`src/rtl/axi_burst_reader_if.sv`:
```
// AXI4 read address/data channels plus the outgoing word stream of the burst reader.
// master = the burst reader; slave = memory side and stream consumer.
interface axi_burst_reader_if;
    logic [31:0] araddr;
    logic [7:0]  arlen;
    logic [2:0]  arsize;
    logic [1:0]  arburst;
    logic        arlock;
    logic        arvalid;
    logic        arready;
    logic [31:0] rdata;
    logic [1:0]  rresp;
    logic        rlast;
    logic        rvalid;
    logic        rready;
    logic [31:0] m_data;
    logic        m_valid;
    logic        m_ready;
    logic        m_last;

    modport master (
        output araddr, arlen, arsize, arburst, arlock, arvalid, rready,
        output m_data, m_valid, m_last,
        input  arready, rdata, rresp, rlast, rvalid, m_ready
    );

    modport slave (
        input  araddr, arlen, arsize, arburst, arlock, arvalid, rready,
        input  m_data, m_valid, m_last,
        output arready, rdata, rresp, rlast, rvalid, m_ready
    );
endinterface

```
`src/rtl/axi_burst_reader.sv`:
```
// AXI4 INCR read-burst sequencer: fetches a contiguous word block, one burst in flight,
// split at MAX_BURST beats and at 4 KB pages, and streams the data out with zero latency.
module axi_burst_reader #(
    parameter int unsigned MAX_BURST = 16
) (
    input  logic                      aclk,
    input  logic                      aresetn,
    input  logic                      start,
    input  logic [31:0]               base_addr,
    input  logic [15:0]               len_words,
    output logic                      busy,
    output logic                      done,
    output logic                      err,
    axi_burst_reader_if.master        bus
);
    localparam logic [1:0] StIdle = 2'd0;
    localparam logic [1:0] StAddr = 2'd1;
    localparam logic [1:0] StData = 2'd2;
    localparam logic [1:0] StFin  = 2'd3;

    logic [1:0]  r_state;
    logic [31:0] r_addr;
    logic [15:0] r_remaining;
    logic [8:0]  r_beat_cnt;
    logic [31:0] r_araddr;
    logic [7:0]  r_arlen;
    logic        r_arvalid;
    logic        r_busy;
    logic        r_done;
    logic        r_err;

    logic [31:0] w_start_addr;
    logic [31:0] w_src_addr;
    logic [15:0] w_src_rem;
    logic [8:0]  w_beats;
    logic [8:0]  w_ar_beats;
    logic        w_in_data;
    logic        w_r_hs;

    // Largest burst that fits the request, MAX_BURST and the rest of the 4 KB page.
    function automatic logic [8:0] calc_beats(input logic [31:0] addr, input logic [15:0] rem);
        logic [12:0] page;
        logic [15:0] n;
        page = (13'd4096 - {1'b0, addr[11:0]}) >> 2;
        n    = (rem < 16'(MAX_BURST)) ? rem : 16'(MAX_BURST);
        if ({3'b000, page} < n) n = {3'b000, page};
        return n[8:0];
    endfunction

    assign w_start_addr = base_addr & ~32'h3;
    assign w_src_addr   = (r_state == StIdle) ? w_start_addr : r_addr;
    assign w_src_rem    = (r_state == StIdle) ? len_words : r_remaining;
    assign w_beats      = calc_beats(w_src_addr, w_src_rem);
    assign w_ar_beats   = {1'b0, r_arlen} + 9'd1;
    assign w_in_data    = (r_state == StData);
    assign w_r_hs       = w_in_data && bus.rvalid && bus.m_ready;

    always_ff @(posedge aclk or negedge aresetn) begin
        if (!aresetn) begin
            r_state     <= StIdle;
            r_addr      <= 32'd0;
            r_remaining <= 16'd0;
            r_beat_cnt  <= 9'd0;
            r_araddr    <= 32'd0;
            r_arlen     <= 8'd0;
            r_arvalid   <= 1'b0;
            r_busy      <= 1'b0;
            r_done      <= 1'b0;
            r_err       <= 1'b0;
        end else begin
            r_done <= 1'b0;
            case (r_state)
                StIdle: begin
                    if (start) begin
                        r_err  <= 1'b0;
                        r_busy <= 1'b1;
                        if (len_words == 16'd0) begin
                            r_state <= StFin;
                        end else begin
                            r_addr      <= w_start_addr;
                            r_remaining <= len_words;
                            r_araddr    <= w_start_addr;
                            r_arlen     <= 8'(w_beats - 9'd1);
                            r_arvalid   <= 1'b1;
                            r_state     <= StAddr;
                        end
                    end
                end
                StAddr: begin
                    if (bus.arready) begin
                        r_arvalid   <= 1'b0;
                        r_beat_cnt  <= w_ar_beats;
                        r_addr      <= r_addr + {21'd0, w_ar_beats, 2'b00};
                        r_remaining <= r_remaining - {7'd0, w_ar_beats};
                        r_state     <= StData;
                    end
                end
                StData: begin
                    if (w_r_hs) begin
                        r_beat_cnt <= r_beat_cnt - 9'd1;
                        if (bus.rresp != 2'b00) r_err <= 1'b1;
                        if (bus.rlast != (r_beat_cnt == 9'd1)) r_err <= 1'b1;
                        // Our beat count, not rlast, decides where the burst ends.
                        if (r_beat_cnt == 9'd1) begin
                            if (r_remaining != 16'd0) begin
                                r_araddr  <= r_addr;
                                r_arlen   <= 8'(w_beats - 9'd1);
                                r_arvalid <= 1'b1;
                                r_state   <= StAddr;
                            end else begin
                                r_state <= StFin;
                            end
                        end
                    end
                end
                StFin: begin
                    r_done  <= 1'b1;
                    r_busy  <= 1'b0;
                    r_state <= StIdle;
                end
                default: r_state <= StIdle;
            endcase
        end
    end

    assign bus.araddr  = r_araddr;
    assign bus.arlen   = r_arlen;
    assign bus.arsize  = 3'd2;
    assign bus.arburst = 2'b01;
    assign bus.arlock  = 1'b0;
    assign bus.arvalid = r_arvalid;
    assign bus.rready  = w_in_data && bus.m_ready;
    assign bus.m_valid = w_in_data && bus.rvalid;
    assign bus.m_data  = bus.rdata;
    assign bus.m_last  = w_in_data && bus.rvalid && (r_beat_cnt == 9'd1)
                         && (r_remaining == 16'd0);

    assign busy = r_busy;
    assign done = r_done;
    assign err  = r_err;
endmodule
```
`src/flat_wrapper.sv`:
```
// flat-port wrapper written by rule: the top's interface ports become plain ports
module axi_burst_reader_flat 
#(
    parameter int unsigned MAX_BURST = 16
)
  (aclk, aresetn, start, base_addr, len_words, busy, done, err, bus_araddr, bus_arlen, bus_arsize, bus_arburst, bus_arlock, bus_arvalid, bus_rready, bus_m_data, bus_m_valid, bus_m_last, bus_arready, bus_rdata, bus_rresp, bus_rlast, bus_rvalid, bus_m_ready);
  axi_burst_reader_if bus_i ();
  input  logic aclk;
  input  logic aresetn;
  input  logic start;
  input  logic [31:0] base_addr;
  input  logic [15:0] len_words;
  output logic busy;
  output logic done;
  output logic err;
  output wire logic [$bits(bus_i.araddr)-1:0] bus_araddr;
  output wire logic [$bits(bus_i.arlen)-1:0] bus_arlen;
  output wire logic [$bits(bus_i.arsize)-1:0] bus_arsize;
  output wire logic [$bits(bus_i.arburst)-1:0] bus_arburst;
  output wire logic [$bits(bus_i.arlock)-1:0] bus_arlock;
  output wire logic [$bits(bus_i.arvalid)-1:0] bus_arvalid;
  output wire logic [$bits(bus_i.rready)-1:0] bus_rready;
  output wire logic [$bits(bus_i.m_data)-1:0] bus_m_data;
  output wire logic [$bits(bus_i.m_valid)-1:0] bus_m_valid;
  output wire logic [$bits(bus_i.m_last)-1:0] bus_m_last;
  input wire logic [$bits(bus_i.arready)-1:0] bus_arready;
  input wire logic [$bits(bus_i.rdata)-1:0] bus_rdata;
  input wire logic [$bits(bus_i.rresp)-1:0] bus_rresp;
  input wire logic [$bits(bus_i.rlast)-1:0] bus_rlast;
  input wire logic [$bits(bus_i.rvalid)-1:0] bus_rvalid;
  input wire logic [$bits(bus_i.m_ready)-1:0] bus_m_ready;
  assign bus_araddr = bus_i.araddr;
  assign bus_arlen = bus_i.arlen;
  assign bus_arsize = bus_i.arsize;
  assign bus_arburst = bus_i.arburst;
  assign bus_arlock = bus_i.arlock;
  assign bus_arvalid = bus_i.arvalid;
  assign bus_rready = bus_i.rready;
  assign bus_m_data = bus_i.m_data;
  assign bus_m_valid = bus_i.m_valid;
  assign bus_m_last = bus_i.m_last;
  assign bus_i.arready = bus_arready;
  assign bus_i.rdata = bus_rdata;
  assign bus_i.rresp = bus_rresp;
  assign bus_i.rlast = bus_rlast;
  assign bus_i.rvalid = bus_rvalid;
  assign bus_i.m_ready = bus_m_ready;
  axi_burst_reader #(.MAX_BURST(MAX_BURST)) u_core (.aclk(aclk), .aresetn(aresetn), .start(start), .base_addr(base_addr), .len_words(len_words), .busy(busy), .done(done), .err(err), .bus(bus_i));
endmodule
```
`config.mk`:
```
export PLATFORM = asap7
export DESIGN_NAME = axi_burst_reader_flat
export DESIGN_NICKNAME = d
export VERILOG_FILES = /design/src/rtl/axi_burst_reader_if.sv /design/src/rtl/axi_burst_reader.sv /design/src/flat_wrapper.sv
export SDC_FILE = /design/constraint.sdc
export NUM_CORES = 1
export LEC_CHECK = 0
export BUFFER_PORTS_ARGS = -buffer_cell BUFx2_ASAP7_75t_R
export CORE_ASPECT_RATIO = 0.75
export CORE_MARGIN = 1.5
export CORE_UTILIZATION = 50
export CORNER = BC
export CTS_BUF_LIST = BUFx4_ASAP7_75t_R BUFx8_ASAP7_75t_R
export DETAILED_ROUTE_END_ITERATION = 8
export GPL_ROUTABILITY_DRIVEN = 0
export PLACE_DENSITY = 0.77
export SLEW_MARGIN = 20
export SYNTH_ARGS = -nofsm -noshare
export SYNTH_HDL_FRONTEND = slang
export SYNTH_SLANG_ARGS = --single-unit
```
`constraint.sdc`:
```
# times in ps, capacitances in fF
create_clock -name aclk -period 359 [get_ports aclk]
set_input_delay 17.95 -clock aclk [delete_from_list [all_inputs] [get_ports aclk]]
set_output_delay 17.95 -clock aclk [all_outputs]
set_load 1 [all_outputs]
```
==> results by group, run 1 <==
STA
  • Clk_skew: just over 5 ps
  • Tmin final: between 300 and 400 ps
  • Slew margin rel.: 0.457
  • Final hold viol count: 0
  • Worst-Margin Slew: roughly 170 ps
  • Fin. max-slew vios: 0
  • Final setup viols: 0
  • F_max: about 2800 MHz
  • RSZ-0062 raised after global routing: true
  • Final worst-path cycle share: 0.993

Synth
  • Synth cell count leaders: BUFx2 (102), DFFASRHQNx1 (96), INVx1 (95)
  • Syn Inst Count: around 880
  • Synth area leader: DFFASRHQNx1
  • Yosys warnings: 1
  • Most numerous cell in the Yosys netlist: BUFx2
  • Netlist cell types: between 40 and 50
  • Async set-reset flop share out of synthesis: 1.00
  • Syn Area/Cell: 0.126 sq um
  • Synth area leaders: DFFASRHQNx1 (33%), BUFx2 (6.7%), AO21x1 (6.2%)
  • Seq/Total Area, Yosys: 0.329
  • Syn Std Cell Area: 111 sq um
  • Yosys reg bits: 96
  • Top_reg_cell synth: DFFASRHQNx1
  • Top cell type's share of synthesized area: 0.329

Routing
  • Initial DRC count: ~250
  • Final ANT Viol Nets: 0
  • Wire per inst: approximately 2.3 um
  • Detailed Routing Iterations Pass 1: 4
  • Post-route DRC: 0
  • Vias/cell: approximately 8.0
  • Highest metal used: M6
  • Vias: between 9000 and 10000
  • M4 Routed Length: 472 um
  • Wl on M2: between 1000 and 1500 um
  • M3 wire len: roughly 1200 um
  • Routed WL: 2800 um

Critical path
  • Setup CP Type: reg -> reg
  • CP Capture Type: flop
  • Critical Path RT: roughly 400 ps
  • Critical path's top delay family: simple AND/OR/NAND/NOR gates
  • Critical Path AT: ~390 ps
  • CP Max Fanout: 9
  • CP Cell Sequence: BUFx6f -> BUFx3 -> BUFx3 -> NAND2x1 -> FAx1 -> FAx1 -> OR4x1 -> OA211x2 -> OA21x2 -> OR5x1 -> OR4x1 -> AOI221x1
  • CP max stage cell: DFFASRHQNx1
  • Crit start category: flop
  • Buf+Inv Stages, Crit Path: 3
  • Biggest cell delay along the critical path: about 50 ps

Floorplanning
  • Core Rows: 47
  • Top-level port count: 174
  • Die W: between 20 and 25 um
  • Die Footprint: about 320 sq um
  • Core area: 218 sq um
  • Initial Utilization: 0.508
  • Die Ht: between 15 and 20 um

Cells and area
  • Area delta synth->final: 16.4%
  • Final Util: 0.592
  • Layout cell share with drive strength beyond 1: 0.345
  • # nets final: between 1000 and 1500
  • Antenna cell count: 0
  • Fillers: ~1200

Clock network
  • Root buffer cell: BUFx4
  • CTS buffer count: 9
  • Worst-Skew Late Latency: between 50 and 60 ps
  • CTS HTree Levels: 3
  • CTS tree: done
  • Sink Count: 96
  • Max clock buf depth: 2
  • Worst-path clk slew: 24 ps

Power and ir drop
  • Power per standard cell area: ~27000 nW/um^2
  • Maximum vdd drop: 0.00869 V
  • LEAKAGE: roughly 68 nW
  • Final Total Pwr: 0.00342 W

Flow run
  • Max Cap Violations: 0

Place
  • Detailed Place HPWL: between 1500 and 2000 um
  • I/O Buffers: 99

Global routing
  • Vias in the first global route: about 8300
  • First-pass GRT wire length: 4290 um
  • GRT Total Usage: 0.104
  • Largest net degree at the start of global routing: 66
  • GRT Residual Overflow: 0

Status
  • Status: finished clean

Hold path
  • Worst min path class: in -> reg
[where the power goes]
part	leakage [nW]	switching, W	internal [W]	total [W]
Combinational	55.0	0.00116	0.00106	0.00221
Sequential	11.3	0.000261	0.000699	0.000960
Clock	1.33	0.000160	0.0000870	0.000247
[state kept, by name (all words and copies together), names as in the netlist]
name                count
u_core.done             1
u_core.bus.arvalid      1
u_core.r_addr          30
u_core.bus.arlen        5
u_core.r_remaining     16
u_core.busy             1
u_core.r_state          2
u_core.err              1
u_core.r_beat_cnt       9
u_core.bus.araddr      30
[kinds of logic after synthesis]
kind of cell    share of synthesized area
compound gates                      0.308
simple gates                        0.210
buf+inv                             0.109
flops                               0.329
xor+xnor                           0.0248
fa+ha+maj                          0.0182
other cells                      0.000790
[worst reg2reg max path, delay by kind of cell, from the launching register on]
family | cells | stage delay, ps
adders and majority gates | 2 | 63
and+or+nand+nor | 4 | 118
buffers and inverters | 3 | 46
AOI/OAI and AO/OA | 3 | 66
DFF | 1 | 50
[path summary, 6_finish.rpt]
| kind | slack (ps) | depth (start not counted) | from | endpoint |
|---|---|---|---|---|
| max | 3 | 12 | u_core.bus.arlen[0] | u_core.r_addr[20] |
| min in group asynchronous | 5 | 2 | aresetn | u_core.bus.araddr[28] |
| min | 1 | 4 | len_words[9] | u_core.r_remaining[9] |
| max in group asynchronous | 263 | 3 | aresetn | u_core.r_remaining[11] |
| max reg2reg | 3 | 12 | u_core.bus.arlen[0] | u_core.r_addr[20] |
| min reg2reg | 39 | 1 | u_core.bus.araddr[17] | u_core.bus.araddr[17] |
[layout make-up]
cell class	count	area [sq um]	share of cell area
clock buffer	10	1.09	0.00848
clock inverter	6	0.831	0.00645
inverter	96	4.23	0.0328
multi-input combinational	582	62.5	0.485
sequential	96	36.4	0.282
tap	94	2.74	0.0213
tie	104	4.55	0.0353
timing repair buffer	213	16.6	0.129
[metrics by stage]
| step | TNS, ps | instance area, sq um | cells | worst slack (ps) | hold WS (ps) |
|---|---|---|---|---|---|
| after floorplan | -7.32 | 115 | 984 | -5.13 | 1.05 |
| after global placement | 0 | 121 | 1107 | 8.89 | 35.0 |
| after detailed placement | 0 | 121 | 1107 | 5.01 | 35.0 |
| after CTS | 0 | 127 | 1181 | 0.446 | 0.504 |
| after global routing | -6.31 | 129 | 1201 | -2.87 | 0.0204 |
| final | 0 | 129 | 1201 | 2.65 | 1.36 |
[timing repair]
| item | 4_1_cts | 5_1_grt |
|---|---|---|
| gates resized for setup | 0 | 4 |
| endpoints found under the setup margin | 0 | 6 |
| endpoints found under the hold margin | 106 | 7 |
| setup buffers | 0 | 13 |
| hold buffers | 58 | 7 |
[metal layers]
| layer | vias up | global-route usage |
|---|---|---|
| M1 | 3410 | - |
| M4 | 121 | 0.0383 |
| M7 | - | 0 |
| M3 | 894 | 0.188 |
| M2 | 5156 | 0.262 |
| M6 | 0 | 0.00135 |
| M5 | 14 | 0.0186 |
[cells in the final DEF, fill, tap and decap left out, drive strengths merged, types with 5 or more instances in the layout]
cell type / n
XNOR2: 14
OR4: 29
FA: 6
AO32: 15
OAI21: 24
AND4: 10
AOI211: 6
MAJ: 6
OA211: 48
OAI22: 6
INV: 101
AO21: 78
AO22: 27
AND3: 60
OR5: 5
NOR2: 26
BUF: 223
OA21: 30
AND2: 24
OR3: 28
TIEHI: 98
TIELO: 6
OR2: 17
DFFASRHQN: 96
NAND2: 44
AOI21: 52
No activity file was read; power rests on OpenSTA's default activity.
==> run 2: changes to the inputs <==
--- a/config.mk
+++ b/config.mk
@@ -14,7 +14,7 @@
 export DETAILED_ROUTE_END_ITERATION = 8
 export GPL_ROUTABILITY_DRIVEN = 0
 export PLACE_DENSITY = 0.77
-export SLEW_MARGIN = 20
+export REMOVE_ABC_BUFFERS = 1
 export SYNTH_ARGS = -nofsm -noshare
 export SYNTH_HDL_FRONTEND = slang
 export SYNTH_SLANG_ARGS = --single-unit
==> run 2 against run 1 <==
  * The flow now finishes with violations (hold timing)
  * Die area unchanged
  * Final cell count down 1.4%
  * Clock power down 4%
  * First-iteration DRC count up 1.2%
  * Utilization down 0.69 points
  * Final area down 1.2%
  * Global-route usage down 0.11 points
  * Non-clock buffer count down 17
  * Fmax up 0.64%
  * Hold slack worse by 2.2 ps
  * Clock skew down 0.37 ps
  * Via count down 2.4%
==> results by group, run 2 (synthesis results as in run 1) <==
STA
  • Final WS setup: 4.92 ps (+2.27 ps)
  • Worst-Margin Slew: 157 ps (-16.7 ps)
  • Slew margin rel.: 0.509 (+0.0523)
  • Final setup viols: 0 (unchanged)
  • F_max: 2820 MHz (+0.64%)
  • Final hold viol count: 2 (+2)
  • Final worst-path cycle share: 0.986 (-0.00632)
  • Clk_skew: 4.79 ps (-0.370 ps)
  • Fin Hold WS: -0.793 ps (-2.15 ps)
  • RSZ-0062 raised after global routing: true
  • Tmin final: 354 ps (-2.27 ps)
  • Setup TNS Final: 0 ps (unchanged)
  • Fin. max-slew vios: 0 (unchanged)

Power and ir drop
  • Part of the power in registers: 0.285 (+0.004)
  • LEAKAGE: 66.4 nW (-1.8%)
  • Int Power: 0.00179 W (-2.6%)
  • Clock share of power: 0.071 (about the same)
  • Switching power: 0.00156 W (-1.0%)
  • Logic pwr share: 0.644 (-0.003)
  • Sw Share: 0.466 (+0.00405)
  • Power per standard cell area: 26300 nW/um^2 (-0.71%)
  • Maximum vdd drop: 0.00777 V (-11%)

Critical path
  • CP Capture Type: flop
  • CP Max Fanout: 12 (+3)
  • Setup CP Type: reg -> reg
  • Setup slack, reg-to-reg: 5 ps (+2 ps)
  • Critical Path RT: 397 ps (about the same)
  • Crit start category: flop
  • Critical Path AT: 392 ps (-3 ps)

Floorplanning
  • Core Rows: 47 (unchanged)
  • Die Footprint: 321 sq um (unchanged)
  • Top-level port count: 174 (unchanged)
  • Initial Utilization: 0.508 (unchanged)
  • Core area: 218 sq um (unchanged)
  • Die Ht: 15.9 um (unchanged)
  • Die W: 20.2 um (unchanged)

Global routing
  • First-pass GRT wire length: 4270 um (-0.47%)
  • Largest net degree at the start of global routing: 66 (unchanged)
  • GRT Total Usage: 0.103 (-0.00113)
  • Vias in the first global route: 8094 (-1.9%)
  • GRT Residual Overflow: 0 (unchanged)

Clock network
  • CTS HTree Levels: 3 (unchanged)
  • CTS buffer count: 9 (unchanged)
  • Sink Count: 96 (unchanged)
  • Root buffer cell: BUFx4
  • Max clock buf depth: 2 (unchanged)
  • Worst-Skew Late Latency: 52 ps (about the same)
  • Worst-path clk slew: 24 ps (about the same)
  • CTS tree: done

Status
  • Failing checks: hold timing
  • Status: complete, but fails checks

Routing
  • M4 Routed Length: 405 um (-14%)
  • Final ANT Viol Nets: 0 (unchanged)
  • Initial DRC count: 256 (+1.2%)
  • Routed WL: 2810 um (+0.54%)
  • Vias/cell: 7.91 (-0.96%)
  • Vias: 9368 (-2.4%)
  • Detailed Routing Iterations Pass 1: 4 (unchanged)
  • Wl on M2: 1020 um (+0.29%)
  • Wire per inst: 2.37 um (+2.0%)
  • M3 wire len: 1230 um (unchanged)
  • Post-route DRC: 0 (unchanged)

Flow run
  • Max Cap Violations: 0 (unchanged)

Cells and area
  • Most frequent cells in the layout: BUFx2 (157), TIEHIx1 (98), DFFASRHQNx1 (96), INVx1 (94), AO21x1 (78)
  • Commonest non-fill, non-tap cell in the layout: BUFx2
  • Antenna cell count: 0 (unchanged)
  • # nets final: 1180 (-1.4%)
  • Layout cell share with drive strength beyond 1: 0.334 (-0.0111)
  • Area delta synth->final: 15.1%

Place
  • Post-Place Setup Slack: 4.84 ps (-0.170 ps)
  • I/O Buffers: 99 (unchanged)
  • Detailed Place HPWL: 2050 um (+2.7%)

Hold path
  • Worst min path class: in -> async
==> run 2: changes by cell type in the layout (fill, tap and decap cells not counted), moves of 2 or more <==
cell / delta
AND3x4: -2
BUFx3: -11
INVx4: -2
BUFx2: -7
==> run 2: critical path, cell delays in order, from the launching register on <==
cell and delay, ps:
DFFASRHQNx1 50, BUFx6f 19, BUFx3 15, OR4x1 30
BUFx3 24, AO21x1 18, OA21x2 13, OR4x1 24
OA211x2 28, OA21x2 25, OR5x1 44, OR4x1 30
AOI221x1 13
==> run 2: metal layers <==
layer	vias up	global-route usage	part of all wire
M2	5074	0.255	0.36
M1	3377	-	-
M6	2	0.0159	0.017
M4	117	0.0296	0.14
M7	-	0	0
M5	32	0.0218	0.036
M3	766	0.187	0.44
==> run 2: layout make-up <==
cell class	instances	area, sq um
clock inverters	7	1.11
clock buffers	9	0.919
flip-flops and latches	96	36.4
repair buffers	196	15.3
well taps	94	2.74
inverters	96	4.23
multi-input cells	582	62.2
tie cells	104	4.55
fillers	1222	90.5
==> run 2: power groups by stage <==
stage                     clock (W)  combinational (W)  sequential, W
final                      0.000237            0.00216       0.000957
after global routing       0.000250            0.00225       0.000970
after CTS                  0.000240            0.00213       0.000951
after detailed placement          0            0.00210       0.000963
after global placement            0            0.00208       0.000960
after floorplan                   0            0.00168       0.000972
==> run 2: path summary, 6_finish.rpt <==
check,startpoint,cells past startpoint,end
max,u_core.bus.arlen[0],12,u_core.r_addr[20]
min,aresetn,2,u_core.bus.araddr[18]
max reg2reg,u_core.bus.arlen[0],12,u_core.r_addr[20]
min reg2reg,u_core.bus.araddr[7],1,u_core.bus.araddr[7]
max in group asynchronous,aresetn,3,u_core.r_remaining[11]
min in group aclk,len_words[11],4,u_core.r_remaining[11]
==> run 2: what timing repair did <==
item,in CTS,in global routing
endpoints found under the hold margin,113,0
hold buffers,58,0
gates resized for setup,0,4
setup endpoints to repair,0,7
setup buffers,0,4
==> run 2: per-stage QoR <==
stage,std cells,hold slack [ps],util,power [W],area [sq um]
finish,1184,-0.793,0.585,0.00336,127
global route,1184,0.245,0.585,0.00347,127
CTS,1180,0.707,0.583,0.00332,127
detailed placement,1106,35.2,0.554,0.00307,121
global placement,1106,35.1,0.554,0.00304,121
floorplan,878,1.05,-,0.00265,107
